===== src/rtl/fitness_session_ctrl.sv =====
// Step-tracker session controller: IDLE/RUN/PAUSE sequencing, step, distance,
// run-time and step-rate counters, plus a rotating display selector.
module fitness_session_ctrl #(
  parameter int TICKS_PER_SEC = 100000000,
  parameter int DISPLAY_SECS  = 2,
  parameter int STEP_MAX      = 9999
) (
  input  logic        clk,
  input  logic        reset,
  input  logic        start,
  input  logic        stop,
  input  logic        clear,
  input  logic        step_pulse,
  output logic [15:0] stepcount,
  output logic [15:0] distance,
  output logic [15:0] run_secs,
  output logic [15:0] step_rate,
  output logic [1:0]  mode,
  output logic [15:0] display_value,
  output logic        running,
  output logic        saturated,
  output logic [1:0]  state_dbg
);

  localparam int TW = (TICKS_PER_SEC > 1) ? $clog2(TICKS_PER_SEC) : 1;
  localparam int DW = (DISPLAY_SECS > 1) ? $clog2(DISPLAY_SECS) : 1;
  localparam logic [TW-1:0] TICK_LAST = TW'(TICKS_PER_SEC - 1);
  localparam logic [DW-1:0] DISP_LAST = DW'(DISPLAY_SECS - 1);
  localparam logic [15:0]   SMAX      = 16'(STEP_MAX);

  typedef enum logic [1:0] {
    S_IDLE  = 2'd0,
    S_RUN   = 2'd1,
    S_PAUSE = 2'd2
  } state_e;

  state_e        state_q, state_d;
  logic          running_q, running_d;
  logic [15:0]   stepcount_q, stepcount_d;
  logic [15:0]   distance_q, distance_d;
  logic [15:0]   run_secs_q, run_secs_d;
  logic [15:0]   step_rate_q, step_rate_d;
  logic [15:0]   acc_q, acc_d;
  logic [TW-1:0] tick_cnt_q, tick_cnt_d;
  logic [TW-1:0] disp_cnt_q, disp_cnt_d;
  logic [DW-1:0] disp_secs_q, disp_secs_d;
  logic [1:0]    mode_q, mode_d;

  logic          in_run;
  logic          step_take;
  logic          sec_tick;
  logic          disp_tick;
  logic [15:0]   acc_plus;

  // Requests are strictly prioritised: a stop present masks any start.
  always_comb begin
    state_d = state_q;
    if (clear) begin
      state_d = S_IDLE;
    end else if (stop) begin
      if (state_q == S_RUN) state_d = S_PAUSE;
    end else if (start) begin
      if (state_q != S_RUN) state_d = S_RUN;
    end
  end

  assign in_run    = (state_q == S_RUN);
  assign step_take = in_run && step_pulse && !clear;
  assign sec_tick  = in_run && (tick_cnt_q == TICK_LAST);
  assign disp_tick = (state_q != S_IDLE) && (disp_cnt_q == TICK_LAST);
  assign acc_plus  = (step_take && (acc_q < SMAX)) ? acc_q + 16'd1 : acc_q;

  always_comb begin
    running_d   = (state_d == S_RUN);
    stepcount_d = stepcount_q;
    distance_d  = 16'({11'd0, stepcount_q[15:11]} * 16'd5);
    run_secs_d  = run_secs_q;
    step_rate_d = step_rate_q;
    acc_d       = acc_plus;
    tick_cnt_d  = tick_cnt_q;
    disp_cnt_d  = disp_cnt_q;
    disp_secs_d = disp_secs_q;
    mode_d      = mode_q;

    if (step_take && (stepcount_q < SMAX)) stepcount_d = stepcount_q + 16'd1;

    if (in_run) begin
      if (sec_tick) begin
        tick_cnt_d  = '0;
        step_rate_d = acc_plus;
        acc_d       = 16'd0;
        if (run_secs_q < SMAX) run_secs_d = run_secs_q + 16'd1;
      end else begin
        tick_cnt_d = tick_cnt_q + 1'b1;
      end
    end

    // The rotation timer free-runs across RUN and PAUSE; only IDLE parks it.
    if (state_q == S_IDLE) begin
      disp_cnt_d  = '0;
      disp_secs_d = '0;
      mode_d      = 2'd0;
    end else if (disp_tick) begin
      disp_cnt_d = '0;
      if (disp_secs_q == DISP_LAST) begin
        disp_secs_d = '0;
        mode_d      = mode_q + 2'd1;
      end else begin
        disp_secs_d = disp_secs_q + 1'b1;
      end
    end else begin
      disp_cnt_d = disp_cnt_q + 1'b1;
    end

    if (clear) begin
      stepcount_d = 16'd0;
      distance_d  = 16'd0;
      run_secs_d  = 16'd0;
      step_rate_d = 16'd0;
      acc_d       = 16'd0;
      tick_cnt_d  = '0;
      disp_cnt_d  = '0;
      disp_secs_d = '0;
      mode_d      = 2'd0;
    end
  end

  always_ff @(posedge clk or negedge reset) begin
    if (!reset) begin
      state_q     <= S_IDLE;
      running_q   <= 1'b0;
      stepcount_q <= 16'd0;
      distance_q  <= 16'd0;
      run_secs_q  <= 16'd0;
      step_rate_q <= 16'd0;
      acc_q       <= 16'd0;
      tick_cnt_q  <= '0;
      disp_cnt_q  <= '0;
      disp_secs_q <= '0;
      mode_q      <= 2'd0;
    end else begin
      state_q     <= state_d;
      running_q   <= running_d;
      stepcount_q <= stepcount_d;
      distance_q  <= distance_d;
      run_secs_q  <= run_secs_d;
      step_rate_q <= step_rate_d;
      acc_q       <= acc_d;
      tick_cnt_q  <= tick_cnt_d;
      disp_cnt_q  <= disp_cnt_d;
      disp_secs_q <= disp_secs_d;
      mode_q      <= mode_d;
    end
  end

  always_comb begin
    display_value = stepcount_q;
    case (mode_q)
      2'd0: display_value = stepcount_q;
      2'd1: display_value = distance_q;
      2'd2: display_value = run_secs_q;
      2'd3: display_value = step_rate_q;
      default: display_value = stepcount_q;
    endcase
  end

  assign stepcount = stepcount_q;
  assign distance  = distance_q;
  assign run_secs  = run_secs_q;
  assign step_rate = step_rate_q;
  assign mode      = mode_q;
  assign running   = running_q;
  assign saturated = (stepcount_q == SMAX);
  assign state_dbg = state_q;

endmodule


===== config.mk =====
export PLATFORM = asap7
export DESIGN_NAME = fitness_session_ctrl
export DESIGN_NICKNAME = d
export VERILOG_FILES = /design/src/rtl/fitness_session_ctrl.sv
export SDC_FILE = /design/constraint.sdc
export NUM_CORES = 1
export LEC_CHECK = 0
export CORE_UTILIZATION = 55
export CORNER = WC
export DETAILED_ROUTE_END_ITERATION = 10
export DONT_BUFFER_PORTS = 1
export GPL_ROUTABILITY_DRIVEN = 0
export GPL_TIMING_DRIVEN = 1
export PLACE_DENSITY_LB_ADDON = 0.12
export SLEW_MARGIN = 25
export SYNTH_ARGS = -nofsm -noshare
export SYNTH_HDL_FRONTEND = slang
export SYNTH_SLANG_ARGS = --single-unit

===== constraint.sdc =====
# times in ps, capacitances in fF
create_clock -name clk -period 1510 [get_ports clk]
set_input_delay 302 -clock clk [delete_from_list [all_inputs] [get_ports clk]]
set_output_delay 302 -clock clk [all_outputs]
set_load 2 [all_outputs]

==> results of run 1 <==
## flip-flops by register name, summed over array words and instances, names as in the netlist
name,count
disp_cnt_q,27
tick_cnt_q,27
acc_q,16
run_secs,16
step_rate,16
stepcount,16
distance,8
mode,2
state_dbg,2
disp_secs_q,1
running,1
## report_power, final
group	internal, mW	switching (mW)	leakage, nW	total, mW
clock network	0.0453	0.0338	96.2	0.0792
registers	0.0442	0.000377	237	0.0448
logic	0.00105	0.00408	922	0.00605
total	0.0905	0.0383	1250	0.130
## cell families after synthesis
group | synth area share
AND/OR/NAND/NOR | 0.286
flip-flops | 0.466
adder cells (fa/ha/maj) | 0.00190
XOR/XNOR | 0.0688
buffers and inverters | 0.0629
other | 0.000815
AO/OA/AOI/OAI | 0.113
## synthesized netlist by cell type (13+ instances only)
master | count | area [um^2]
NOR2x1 | 45 | 3.94
OR3x1 | 37 | 3.24
OA211x2 | 16 | 1.87
DFFASRHQNx1 | 132 | 50.0
OR4x1 | 21 | 2.14
AND2x2 | 72 | 6.30
AND3x1 | 47 | 4.11
OR5x1 | 18 | 2.10
INVx1 | 84 | 3.67
AO21x1 | 45 | 3.94
NAND2x1 | 43 | 3.76
OAI21x1 | 13 | 1.52
OR2x2 | 14 | 1.22
BUFx2 | 41 | 2.99
XOR2x2 | 26 | 4.17
XNOR2x2 | 20 | 3.21
## layout make-up
| cell class | count | area (um^2) | area share |
|---|---|---|---|
| Tap cell | 102 | 2.97 | 0.0251 |
| Inverter | 84 | 3.69 | 0.0311 |
| Multi-Input combinational cell | 486 | 50.4 | 0.425 |
| Clock buffer | 20 | 3.95 | 0.0333 |
| Clock inverter | 10 | 0.904 | 0.00762 |
| Timing Repair Buffer | 6 | 0.525 | 0.00443 |
| Tie cell | 140 | 6.12 | 0.0516 |
| Sequential cell | 132 | 50.0 | 0.422 |
## per-layer routing
metal | part of all wire | up-vias
M1 | - | 2615
M2 | 0.35 | 4101
M3 | 0.50 | 499
M4 | 0.11 | 78
M5 | 0.033 | 0
M6 | 0 | 0
M7 | 0 | -
## worst reg2reg max path, stage delays in order (launching register included)
cell and delay [ps]:
DFFASRHQNx1 137, INVx1 78, AND2x2 63, AND5x2 116, NOR2x1 39, BUFx2 87
OA211x2 98, AO21x1 35
## metrics by stage
step	setup slack [ps]	utilization	hold slack, ps
2_1_floorplan	817	-	85.1
3_3_place_gp	741	0.592	94.2
3_5_place_dp	729	0.592	95.5
4_1_cts	597	0.617	96.2
5_1_grt	564	0.618	102
6_report	602	0.618	96.1
## worst paths after layout
path	from	endpoint	slack, ps	cells after the start
worst max-delay path	mode[0]	display_value[9]	602	4
worst min-delay path	tick_cnt_q[21]	tick_cnt_q[21]	96	1
worst max register to register	state_dbg[0]	tick_cnt_q[26]	847	7
worst min register to register	tick_cnt_q[21]	tick_cnt_q[21]	96	1
max in group asynchronous	reset	disp_secs_q	1264	0
min in group asynchronous	reset	acc_q[2]	146	0
==> results.py, run 1 <==
metrics = {
    "floorplan": {
        "dieArea_um2": 255,
        "die_h_um": 16.0,
        "rows": 51,
        "ios": 92,
        "initial_utilization": 0.559,
        "core_area_um2": 192,
        "fp.dieW_um": 16.0,
    },
    "sta": {
        "slew_headroom": 0.190,
        "fin_tns_setup_ps": 0,
        "finalSetupViolCount": 0,
        "hold_violations": 0,
        "drv_slew": 0,
        "min_period_over_period": 0.601,
        "skew_ps": 8.77,
        "max_freq_mhz": 1100,
        "post-route-min-period_ps": 908,
        "worst_pin_slew_ps": 259,
        "rsz0062_at_grt": "false",
    },
    "power_and_ir_drop": {
        "totalPowerFinal_mw": 0.130,
        "powerDensity_nw_per_um2": 1100,
        "irDropWorstVdd_v": 0.000606,
        "leakagePower_nw": 1250,
    },
    "setup_path": {
        "cp_max_fo": 33,
        "cp_data_arrival_time_ps": 606,
        "cp.required_ps": 1208,
        "worstPathCellList": "BUFx2, INVx1, AO21x1, OAI22x1",
        "slowest_stage": "DFFASRHQNx1",
        "startpoint_type": "flip-flop",
        "crit_path_end_kind": "output port",
        "cp_num_buf_inv": 2,
        "crit_type": "flip-flop to output port",
        "max_stage_delay_ps": 139,
        "path_delay_family": "buffers and inverters",
    },
    "detailed_routing": {
        "antenna_left": 0,
        "vias_per_cell": 7.44,
        "wl_per_cell_um": 2.30,
        "m4_length_um": 251,
        "vias": 7293,
        "firstDrtPassIters": 4,
        "m3_length_mm": 1.13,
        "m2Wirelength_um": 799,
        "route.detailed.drc": 0,
        "wl_mm": 2.26,
        "drt_iter0_drc": 168,
    },
    "clock_tree": {
        "root_buffer": "BUFx4",
        "clock_latency_ps": 123,
        "cts_made_buffers": 17,
        "cts_sinks": 132,
        "cts_buffer_depth": 2,
        "cts_resized": 0,
        "cts_hold_buf": 0,
        "htree_levels": 4,
        "clk_pin_slew_ps": 22,
        "post-cts-setup-buffers": 0,
        "cts_tree": "built",
    },
    "logic_synthesis": {
        "synthCells": 746,
        "ys_seq_area_frac": 0.466,
        "yosys.cell_types.count": 32,
        "async_reset_ff_frac": 1.00,
        "syn_area_um2": 107,
        "avgSynthCellArea_um2": 0.144,
        "synth_seq_cells": 132,
        "synth_flop_cell": "DFFASRHQNx1",
        "yosysWarnings": 1,
    },
    "finish": {
        "n_fill_cell": 1009,
        "final_cell_mix": "DFFASRHQNx1 (132), TIEHIx1 (132), INVx1 (83), AND2x2 (72), AND3x1 (47)",
        "antennaDiodeCount": 0,
        "drive_gt1_frac": 0.222,
        "finalInstanceArea_um2": 119,
        "layout.cells.non_filler": 980,
        "syn_to_final_growth_pct": 10.6,
        "nNetsFinal": 874,
    },
    "global_route": {
        "grt_max_degree": 133,
        "grtUsagem3": 0.216,
        "m4_usage": 0.0395,
        "grt.total_usage": 0.106,
        "first_global_vias": 6555,
        "grt-ovfl-total": 0,
        "top_usage_layer": "M2",
        "grt.m2_usage": 0.236,
        "grt_pass1_wl_mm": 3.49,
    },
    "flow_run": {
        "maxCapViolCount": 0,
    },
    "placed_design": {
        "place_inst": 948,
        "post_dp_cell_area_um2": 114,
        "hpwl_mm": 1.67,
        "io_buffers": 0,
    },
    "min_path": {
        "hp-class": "flip-flop to flip-flop",
    },
    "outcome": {
        "status": "complete, no violations",
    },
}
Note: power is estimated with default switching activity, not from simulation.
==> inputs of run 2 (changes only) <==
--- a/config.mk
+++ b/config.mk
@@ -5,6 +5,7 @@
 export SDC_FILE = /design/constraint.sdc
 export NUM_CORES = 1
 export LEC_CHECK = 0
+export ABC_AREA = 1
 export CORE_UTILIZATION = 55
 export CORNER = WC
 export DETAILED_ROUTE_END_ITERATION = 10
==> constraint.sdc (replaced) <==
# times in ps, capacitances in fF
create_clock -name clk -period 880 [get_ports clk]
set_input_delay 176 -clock clk [delete_from_list [all_inputs] [get_ports clk]]
set_output_delay 176 -clock clk [all_outputs]
set_load 2 [all_outputs]
==> results.py, run 2 <==
metrics = {
    "floorplan": {
        "core_area_um2": 221,
        "dieArea_um2": 288,
        "initial_utilization": 0.556,
        "rows": 55,
        "fp.dieW_um": 17.0,
        "die_h_um": 17.0,
        "ios": 92,
    },
    "flow_run": {
        "maxCapViolCount": 0,
    },
    "logic_synthesis": {
        "yosysWarnings": 1,
        "synth_flop_cell": "DFFASRHQNx1",
        "synth_seq_cells": 132,
        "avgSynthCellArea_um2": 0.130,
        "synthCells": 950,
        "synth_common_cells": "INVx1 (143), DFFASRHQNx1 (132), NAND2x1 (127)",
        "yosys.cell_types.count": 37,
        "ys_seq_area_frac": 0.407,
        "synthTopCellsByArea": "DFFASRHQNx1 (41%), NAND2x1 (9.0%), NOR2x1 (8.0%), OAI21x1 (6.4%), AND3x1 (5.8%)",
        "synth.most_common_cell": "INVx1",
        "syn_area_um2": 123,
        "async_reset_ff_frac": 1.00,
        "synth_top_area_cell": "DFFASRHQNx1",
        "synth.top_cell.area_share": 0.407,
    },
    "global_route": {
        "first_global_vias": 7480,
        "grt_pass1_wl_mm": 3.88,
        "grt-ovfl-total": 0,
        "grt_max_degree": 133,
        "grt.total_usage": 0.105,
    },
    "setup_path": {
        "cp_max_fo": 16,
        "reg2reg_from": "tick_cnt_q[0]",
        "startpoint_type": "flip-flop",
        "r2r_slack_ps": 307,
        "crit_path_end_kind": "output port",
        "cp.required_ps": 704,
        "cp_data_arrival_time_ps": 562,
        "crit_type": "flip-flop to output port",
        "ff2ff_path_depth": 9,
        "r2r-end": "run_secs[15]",
    },
    "sta": {
        "skew_ps": 8.47,
        "fin_tns_setup_ps": 0,
        "setup_slack_ps": 142,
        "drv_slew": 24,
        "min_period_over_period": 0.838,
        "finalSetupViolCount": 0,
        "rsz0062_at_grt": "false",
        "post-route-min-period_ps": 738,
        "worst_pin_slew_ps": 337,
        "hold_violations": 0,
        "max_freq_mhz": 1360,
        "slew_headroom": -0.0521,
    },
    "detailed_routing": {
        "m2Wirelength_um": 958,
        "m4_length_um": 282,
        "m3_length_mm": 1.17,
        "firstDrtPassIters": 3,
        "route.detailed.drc": 0,
        "drt_iter0_drc": 174,
        "vias_per_cell": 7.03,
        "vias": 8433,
        "antenna_left": 0,
        "wl_per_cell_um": 2.05,
        "wl_mm": 2.45,
    },
    "finish": {
        "largestRegisters": "disp_cnt_q (27), tick_cnt_q (27)",
        "finalInstanceArea_um2": 135,
        "antennaDiodeCount": 0,
        "final_common_cell": "INVx1",
        "nNetsFinal": 1085,
        "layout.cells.non_filler": 1200,
        "drive_gt1_frac": 0.119,
        "final_cell_mix": "INVx1 (142), DFFASRHQNx1 (132), TIEHIx1 (132), NAND2x1 (127), NOR2x1 (113)",
        "syn_to_final_growth_pct": 9.95,
    },
    "clock_tree": {
        "cts_hold_buf": 0,
        "cts_buffer_depth": 2,
        "clock_latency_ps": 122,
        "cts_resized": 0,
        "clk_pin_slew_ps": 23,
        "post-cts-setup-buffers": 0,
        "root_buffer": "BUFx4",
        "cts_sinks": 132,
        "cts_tree": "built",
        "cts_made_buffers": 17,
        "htree_levels": 4,
    },
    "power_and_ir_drop": {
        "irDropWorstVdd_v": 0.000831,
        "totalPowerFinal_mw": 0.232,
        "leakagePower_nw": 1340,
        "powerDensity_nw_per_um2": 1710,
    },
    "placed_design": {
        "hpwl_mm": 1.83,
        "place_inst": 1167,
        "pre_cts_ws_ps": 276,
        "io_buffers": 0,
        "post_dp_cell_area_um2": 130,
    },
    "outcome": {
        "violations": "slew limit",
        "status": "finished, violations left",
    },
    "min_path": {
        "hp-class": "input port to async pin",
    },
}
## run 2: logic make-up (layout without fill, tap and decap cells)
| logic type | count (synthesis) | in the layout | share of synthesized area |
|---|---|---|---|
| xor gates and xnor gates | 19 | 19 | 0.0248 |
| adders and majority gates | 1 | 1 | 0.00166 |
| buffers and inverters | 188 | 190 | 0.0779 |
| DFF | 132 | 132 | 0.407 |
| AOI/OAI and AO/OA | 171 | 171 | 0.156 |
| and+or+nand+nor | 437 | 437 | 0.332 |
| other | 2 | 140 | 0.000711 |
## run 2: power by group
| group | internal (mW) | switching [mW] | total (mW) |
|---|---|---|---|
| registers | 0.0772 | 0.00111 | 0.0785 |
| logic | 0.00311 | 0.0118 | 0.0159 |
| clock network | 0.0820 | 0.0551 | 0.137 |
| total | 0.162 | 0.0680 | 0.232 |
## run 2: final cells by class
class / count / area, um^2
inverters: 150 / 6.69
well taps: 110 / 3.21
flip-flops and latches: 132 / 50.0
clock buffers: 25 / 4.42
tie cells: 140 / 6.12
multi-input cells: 628 / 63.3
repair buffers: 9 / 0.948
clock inverters: 6 / 0.525
fillers: 1260 / 86.1
## run 2: worst max-delay path, cell delays in order, from the launching register on
cell and delay (ps):
DFFASRHQNx1 112, INVx1 95, NOR2x1 114, AO221x1 70, AO21x1 45
## run 2: through the flow
stage | util | hold slack [ps]
2_1_floorplan | - | 78.8
3_3_place_gp | 0.586 | 83.5
3_5_place_dp | 0.587 | 84.0
4_1_cts | 0.610 | 17.4
5_1_grt | 0.611 | 12.2
6_report | 0.611 | 20.9
## run 2: worst max path at each step
stage             from                to  slack [ps]  cells past startpoint
2_1_floorplan    clear     stepcount[12]         383                     10
5_1_grt        mode[0]  display_value[2]         117                      4
3_3_place_gp     clear    disp_cnt_q[23]         275                      7
6_report       mode[0]  display_value[2]         142                      4
4_1_cts        mode[0]  display_value[2]         143                      4
3_5_place_dp   mode[0]  display_value[2]         276                      4
## run 2: layer usage
layer  vias up  track usage  part of all wire
M2        4737        0.260              0.39
M4          54       0.0333              0.11
M3         480        0.204              0.48
M5           0       0.0217             0.019
M6           0            0                 0
M1        3162            -                 -
M7           -            0                 0
